**src/rtl/ariscv_pkg.sv**
```systemverilog
// Shared constants for the ariscv fetch path.
package ariscv_pkg;

  localparam int unsigned INST_NBW = 32;
  localparam int unsigned PC_NBW   = 32;
  localparam int unsigned PC_INCR  = 4;

endpackage

```
**src/rtl/ariscv_sync_fifo.sv**
```systemverilog
// Power-of-two synchronous FIFO with synchronous clear; head is read combinationally.
module ariscv_sync_fifo #(
  parameter int unsigned WIDTH = 64,
  parameter int unsigned DEPTH = 4,
  localparam int unsigned CNT_W = $clog2(DEPTH) + 1
) (
  input  logic             clk,
  input  logic             rst_n,
  input  logic             clear,
  input  logic             push,
  input  logic [WIDTH-1:0] push_data,
  input  logic             pop,
  output logic [WIDTH-1:0] head_data,
  output logic             empty,
  output logic [CNT_W-1:0] count
);

  localparam int unsigned PTR_W = $clog2(DEPTH);

  logic [WIDTH-1:0] mem [DEPTH];
  logic [PTR_W-1:0] wr_ptr_q, rd_ptr_q;
  logic [CNT_W-1:0] count_q;
  logic             full;
  logic             do_push, do_pop;

  assign full      = (count_q == CNT_W'(DEPTH));
  assign empty     = (count_q == '0);
  assign count     = count_q;
  assign do_push   = push & ~full;
  assign do_pop    = pop & ~empty;
  assign head_data = mem[rd_ptr_q];

  // Pointer and occupancy tracking; clear wins over push/pop.
  always_ff @(posedge clk or negedge rst_n) begin
    if (!rst_n) begin
      wr_ptr_q <= '0;
      rd_ptr_q <= '0;
      count_q  <= '0;
    end else if (clear) begin
      wr_ptr_q <= '0;
      rd_ptr_q <= '0;
      count_q  <= '0;
    end else begin
      if (do_push) wr_ptr_q <= wr_ptr_q + PTR_W'(1);
      if (do_pop)  rd_ptr_q <= rd_ptr_q + PTR_W'(1);
      count_q <= count_q + CNT_W'(do_push) - CNT_W'(do_pop);
    end
  end

  // Entry storage; stale contents are never visible because outputs qualify on occupancy.
  always_ff @(posedge clk) begin
    if (do_push && !clear) mem[wr_ptr_q] <= push_data;
  end

endmodule

```
**src/rtl/ariscv_fetch_queue.sv**
```systemverilog
// Instruction fetch queue: credit-limited imem requests, in-order responses, redirect flush.
module ariscv_fetch_queue #(
  parameter int unsigned INST_NBW = ariscv_pkg::INST_NBW,
  parameter int unsigned PC_NBW   = ariscv_pkg::PC_NBW,
  parameter int unsigned DEPTH    = 4,
  parameter logic [PC_NBW-1:0] RESET_PC = '0
) (
  input  logic                aclk,
  input  logic                rst_async_n,
  input  logic                i_redirect,
  input  logic [PC_NBW-1:0]   i_redirect_pc,
  output logic                o_imem_req_valid,
  input  logic                i_imem_req_ready,
  output logic [PC_NBW-1:0]   o_imem_req_addr,
  input  logic                i_imem_rsp_valid,
  input  logic [INST_NBW-1:0] i_imem_rsp_inst,
  output logic                o_valid,
  input  logic                i_ready,
  output logic [PC_NBW-1:0]   o_pc,
  output logic [PC_NBW-1:0]   o_pc_plus4,
  output logic [INST_NBW-1:0] o_inst
);

  import ariscv_pkg::*;

  localparam int unsigned CNT_W = $clog2(DEPTH) + 1;
  localparam logic [0:0]  StRun   = 1'b0;
  localparam logic [0:0]  StFlush = 1'b1;
  localparam logic [PC_NBW-1:0] PcIncr = PC_NBW'(PC_INCR);

  logic [0:0]        state_q, state_d;
  logic [PC_NBW-1:0] fetch_pc_q, fetch_pc_d;
  logic [PC_NBW-1:0] rsp_pc_q, rsp_pc_d;
  logic [CNT_W-1:0]  outstanding_q, outstanding_d;
  logic [CNT_W-1:0]  drop_cnt_q, drop_cnt_d;
  logic              started_q;

  logic [CNT_W-1:0]  occupancy;
  logic              fifo_empty;
  logic [PC_NBW+INST_NBW-1:0] head;
  logic              req_hs;
  logic              keep_rsp;
  logic              deq;
  logic [PC_NBW-1:0] redirect_aligned;

  // Credit counts entries already queued plus responses still in flight, so the
  // FIFO can never overflow; started_q holds requests off during reset.
  assign o_imem_req_valid = started_q &
      (({1'b0, occupancy} + {1'b0, outstanding_q}) < (CNT_W + 1)'(DEPTH));
  assign o_imem_req_addr  = fetch_pc_q;
  assign req_hs           = o_imem_req_valid & i_imem_req_ready;
  assign keep_rsp         = i_imem_rsp_valid & ~i_redirect & (state_q == StRun);
  assign deq              = o_valid & i_ready & ~i_redirect;
  assign redirect_aligned = i_redirect_pc & ~PC_NBW'(3);

  assign o_valid    = ~fifo_empty;
  assign o_pc       = o_valid ? head[PC_NBW+INST_NBW-1:INST_NBW] : '0;
  assign o_pc_plus4 = o_valid ? head[PC_NBW+INST_NBW-1:INST_NBW] + PcIncr : '0;
  assign o_inst     = o_valid ? head[INST_NBW-1:0] : '0;

  // Next-state: in-flight count, drop budget, fetch/response PCs and flush FSM.
  always_comb begin
    outstanding_d = outstanding_q + CNT_W'(req_hs) - CNT_W'(i_imem_rsp_valid);
    drop_cnt_d    = drop_cnt_q;
    fetch_pc_d    = fetch_pc_q;
    rsp_pc_d      = rsp_pc_q;
    if (i_redirect) begin
      // Everything still in flight after this cycle belongs to the old stream.
      drop_cnt_d = outstanding_d;
      fetch_pc_d = redirect_aligned;
      rsp_pc_d   = redirect_aligned;
    end else begin
      if (state_q == StFlush && i_imem_rsp_valid) drop_cnt_d = drop_cnt_q - CNT_W'(1);
      if (req_hs)   fetch_pc_d = fetch_pc_q + PcIncr;
      if (keep_rsp) rsp_pc_d   = rsp_pc_q + PcIncr;
    end
    state_d = (drop_cnt_d != '0) ? StFlush : StRun;
  end

  // State registers.
  always_ff @(posedge aclk or negedge rst_async_n) begin
    if (!rst_async_n) begin
      state_q       <= StRun;
      fetch_pc_q    <= RESET_PC;
      rsp_pc_q      <= RESET_PC;
      outstanding_q <= '0;
      drop_cnt_q    <= '0;
      started_q     <= 1'b0;
    end else begin
      state_q       <= state_d;
      fetch_pc_q    <= fetch_pc_d;
      rsp_pc_q      <= rsp_pc_d;
      outstanding_q <= outstanding_d;
      drop_cnt_q    <= drop_cnt_d;
      started_q     <= 1'b1;
    end
  end

  ariscv_sync_fifo #(
    .WIDTH (PC_NBW + INST_NBW),
    .DEPTH (DEPTH)
  ) u_fifo (
    .clk       (aclk),
    .rst_n     (rst_async_n),
    .clear     (i_redirect),
    .push      (keep_rsp),
    .push_data ({rsp_pc_q, i_imem_rsp_inst}),
    .pop       (deq),
    .head_data (head),
    .empty     (fifo_empty),
    .count     (occupancy)
  );

endmodule

```
**config.mk**
```make
export PLATFORM = ihp-sg13g2
export DESIGN_NAME = ariscv_fetch_queue
export DESIGN_NICKNAME = d
export VERILOG_FILES = /design/src/rtl/ariscv_pkg.sv /design/src/rtl/ariscv_sync_fifo.sv /design/src/rtl/ariscv_fetch_queue.sv
export SDC_FILE = /design/constraint.sdc
export NUM_CORES = 1
export LEC_CHECK = 0
export ABC_CLOCK_PERIOD_IN_PS = 3320
export BUFFER_PORTS_ARGS = -buffer_cell sg13g2_buf_4
export CORE_ASPECT_RATIO = 0.8
export CORE_UTILIZATION = 55
export DETAILED_ROUTE_END_ITERATION = 10
export HOLD_SLACK_MARGIN = 0.05
export PLACE_DENSITY = 0.74
export SYNTH_ARGS = -nofsm -noshare
export SYNTH_HDL_FRONTEND = slang
export SYNTH_SLANG_ARGS = --single-unit
```
**constraint.sdc**
```tcl
create_clock -name aclk -period 3.32 [get_ports aclk]
set_input_delay 0.166 -clock aclk [delete_from_list [all_inputs] [get_ports aclk]]
set_output_delay 0.166 -clock aclk [all_outputs]
set_load 0.02 [all_outputs]
```
* Word level (Yosys, flattened, before mapping)
Memory sizes are Yosys's and may differ from the RTL's.
Cells that the tools add are included.
** Storage, ports and cells
- Register bits after elaboration :: 79
- RAM bits :: 256
- Input bits :: 70
- Logic and storage cells :: 61
- Memories :: 1
** Memory list
- u_fifo.mem :: words 4, width 64, read ports 1, clocked after Yosys merged registers in 0, write ports 1, RTL line ariscv_sync_fifo.sv:20 : logic [WIDTH-1:0] mem [DEPTH];
** Operators by class
- Add/subtract/negate cells :: 11
- Order comparisons :: 1
- Eq/ne operators :: 1
- Muxes and demuxes :: 17
- Bitwise gates (word level) :: 12
- Reductions and logical operators :: 9
** Operators by type and width (number)
- $mux W32 :: 7
- $add A32 B3 Y32 const B :: 3
- $mux W3 :: 3
- $and A1 B1 Y1 :: 8
- $mux W2 :: 4
- $reduce_bool A2 Y1 :: 4
- $add A3 B1 Y3 :: 2
- $sub A3 B1 Y3 :: 2
- $add A2 B1 Y2 const B :: 2
- $add A3 B3 Y4 :: 1
- $lt A4 B3 Y1 const B :: 1
- $not A1 Y1 :: 4
- $eq A3 B3 Y1 const B :: 1
- $logic_not A3 Y1 :: 1
- $mux W1 :: 3
- $reduce_bool A3 Y1 :: 1
- $sub A3 B1 Y3 const B :: 1
- $logic_and A1 B1 Y1 :: 2
- $logic_not A1 Y1 :: 1

* Depth between registers and ports, before layout
- Word-level depth :: 9
- Gate-level depth with buffers :: 10
- Gate-level depth less buffers :: 6

* Modules after synthesis
From an unflattened synthesis, not the netlist that was laid out.
** Second synthesis, totals
- Cell total of the unflattened synthesis :: 1245
- Area, all modules :: 30313.1 um2
** By module, submodules not included
- ariscv_sync_fifo :: times used 1, cells an instance 677, area an instance 21654.9 um2, sequential area each 12884.1 um2
- ariscv_fetch_queue :: times used 1, cells an instance 568, area an instance 8658.2 um2, sequential area each 3331.2 um2

* Least setup slack after synthesis
No wires, ideal clock.
- Path type :: flip-flop to output port
- From :: register u_fifo.rd_ptr_q[0]
- To :: output o_pc_plus4[30]
- Data arrival time :: 1.555 ns
- Data required time :: 3.154 ns
- Slack :: 1.599 ns
- Stages on the path, launching flop included :: 9
- Buffers on the path :: 2
- Cells stage by stage :: dfrbpq_1 -> buf_16 -> buf_16 -> mux4_1 -> nand4_1 -> nor4_2 -> nand4_1 -> nand3b_1 -> a21oi_1
** On the way
- Word-level cells in the longest chain between the ends :: 3
** Ends and longest elaborated chain
- start: declaration :: RTL line ariscv_sync_fifo.sv:21 : logic [PTR_W-1:0] wr_ptr_q, rd_ptr_q;
- start signal: assignment :: RTL line ariscv_sync_fifo.sv:45 : if (do_pop) rd_ptr_q <= rd_ptr_q + PTR_W'(1);
- $mem_v2 Z4 W64
- $add A32 B3 Y32 :: RTL line ariscv_fetch_queue.sv:58 : assign o_pc_plus4 = o_valid ? head[PC_NBW+INST_NBW-1:INST_NBW] + PcIncr : '0;
- $mux W32 :: RTL line ariscv_fetch_queue.sv:58
- end: declaration :: RTL line ariscv_fetch_queue.sv:20 : output logic [PC_NBW-1:0] o_pc_plus4,
No other way between the ends.

* Worst setup path after layout
Ends and elaborated chain as after synthesis.

==> results.cfg <==
[outcome]
status = completed

[clock_tree]
cts_tree = done
clk_latency_ns = 0.32
clk_pin_slew_worst_paths_ns = 0.03
clock_path_buffers = 3
cts_max_level = 3
clock_tree.root_cell = buf_8
clkSinkCount = 323
cts_made_buffers = 50

[critical_path]
worst-path-max-fanout = 8
cp-end-kind = output port
crit-reg2reg-launch = state_q
cp-startpoint = u_fifo.rd_ptr_q[0]
cp.arrival_ns = 2.84
start_kind = flip-flop
worstPathRequired_ns = 3.15
path_class = reg -> out

[placed_design]
place_area_um2 = 33500
gp_congestion = 0.515
dpl.hpwl_mm = 40.4
portBuffers = 191
pre_cts_ws_ns = 0.617

[sta]
tightest_slew_ns = 0.644
finalMaxSlewViolations = 0
fin_skew_ns = 0.00824
setup_viol = 0
finalSetupTns_ns = 0
slew_headroom = 0.743
timing.final.hold_violations = 0
rsz0062_at_grt = false
drv_fanout = 0
setup_ws_ns = 0.317
fmax_mhz = 333
period_minus_slack_ns = 3.00
fin_crit_sh = 0.904

[detailed_routing]
metal2_length_mm = 27.9
post_drt_wl_per_cell_um = 29.0
ant_nets = 0
vias = 10464
initialDrtViolationCount = 617
wl_metal4_um = 444
viasPerCell = 5.76
wl_metal3_mm = 24.3
top_layer = Metal4
routed_wl_mm = 52.6
drc = 0
firstDrtPassIters = 4

[global_route]
antenna_found_initial = 0
grt_max_degree = 9
grt_pass1_wl_mm = 82.3
grt.total_usage = 0.0984
overflow = 0
grt_pass1_vias = 11488

[logic_synthesis]
synth_seq_area_share = 0.545
ys_ff_latch = 323
synthFlopType = dfrbpq_1
synthTopCellsByArea = dfrbpq_1 54%, mux2_1 18%, mux4_1 8.1%, buf_1 2.5%, xor2_1 2.2%
synth_top_cells_by_count = 323 x dfrbpq_1, 285 x mux2_1, 100 x buf_1
yosys_warnings = 1
syn-cell-area_um2 = 29000
synth_top_area_cell = dfrbpq_1
synth.avg_cell_area_um2 = 23.1
yosysTopAreaCellShare = 0.545
synth_cell_type_count = 35
syn-instance-count = 1257
synth.most_common_cell = dfrbpq_1

[layout]
fin_nets = 1882
drive_gt1_frac = 0.144
multi_input_area_um2 = 12100
syn2layout_area_growth_pct = 27.3
seq_area_um2 = 15800
final_cell_area_um2 = 37000
n_fill_cell = 2139
n_antenna_cell = 0

[run]
cap_violations = 0

[pwr]
power.leakage_nw = 1270
peakVddDrop_uv = 3880
power.density_nw_per_um2 = 344

[min_path]
hold_class = in -> reg
hp-start = i_redirect_pc[28]

[die]
std_cell_rows = 54
core_um2 = 52300
io_pins = 200
die_h_um = 241
die-area_um2 = 70200
die_w_um = 292
nWellTaps = 0
initial_core_util = 0.555
[worst max-delay path: stages, from the launching register on]
cell,delay [ns]
dfrbpq_1,0.38
buf_1,0.24
buf_1,0.34
mux4_1,0.33
nand4_1,0.17
nor4_2,0.36
nand4_1,0.29
nand3b_1,0.16
a21oi_1,0.12
buf_4,0.14
[report_power, final]
| part | switching [mW] | internal [mW] |
|---|---|---|
| clock | 1.16 | 2.33 |
| sequential | 0.319 | 6.24 |
| combinational | 1.12 | 1.55 |
| total | 2.60 | 10.1 |
[path summary, 6_finish.rpt]
| kind | end | slack [ns] | depth (start not counted) |
|---|---|---|---|
| worst max-delay path | o_pc_plus4[30] | 0.32 | 9 |
| worst min-delay path | rsp_pc_q[28] | 0.07 | 3 |
| worst max register to register | u_fifo.mem[2][23] | 1.17 | 8 |
| worst min register to register | u_fifo.mem[3][41] | 0.28 | 2 |
| max in group asynchronous | u_fifo.wr_ptr_q[0] | 1.95 | 6 |
| min in group asynchronous | o_imem_req_addr[27] | 0.43 | 2 |
[timing repair]
item | CTS | global route
resized for setup | 0 | 2
endpoints found under the hold margin | 189 | 0
hold buffers | 62 | 0
setup buffers | 0 | 0
setup endpoints to repair | 0 | 1
[layout make-up]
class	instances	area share
multi-input combinational	791	0.327
inverter	26	0.00383
clock buffer	58	0.0659
timing repair buffer	365	0.125
tie	255	0.0501
sequential	323	0.428
[layout by cell type (no fill, tap or decap), drive strengths merged, types with 8 or more instances in the layout]
cell type	n
xor2	45
inv	26
nand2b	8
nor2	62
nor3	17
o21ai	12
mux2	285
mux4	62
and3	10
a21oi	35
buf	361
nand2	38
tiehi	249
xnor2	43
nor2b	67
dfrbpq	323
dlygate4sd3	62
nand4	23
nor4	10
nand3b	8
and2	15
nand3	32
[logic make-up (layout without fill, tap and decap cells)]
kind of cell	count (synthesis)	count (layout)	share of synthesized area
AOI/OAI and AO/OA	56	56	0.0185
xor gates and xnor gates	88	88	0.0440
buffers and inverters	141	449	0.0386
DFF	323	323	0.545
muxes	347	347	0.259
other	2	255	0.000500
and+or+nand+nor	300	300	0.0941
[layer usage]
layer / global-route usage / vias to the layer above
Metal5: 0 / -
Metal4: 0 / 0
Metal3: 0.165 / 91
Metal2: 0.235 / 4758
Metal1: - / 5615
[sequential cells by signal, summed over array words and instances (netlist names)]
signal           flops
state_q              1
u_fifo.wr_ptr_q      2
o_imem_req_addr     30
outstanding_q        3
drop_cnt_q           3
u_fifo.mem         248
u_fifo.count         3
started_q            1
u_fifo.rd_ptr_q      2
rsp_pc_q            30
[metrics by stage]
step	std cells	hold WS (ns)	power, mW	util
final	1818	0.0746	12.7	0.706
after global routing	1818	0.0511	13.2	0.706
after CTS	1818	0.0520	12.8	0.706
after detailed placement	1698	0.282	9.22	0.640
after global placement	1698	0.272	9.16	0.640
after floorplan	1510	0.262	8.38	-
Note: power is estimated with default switching activity, not from simulation.
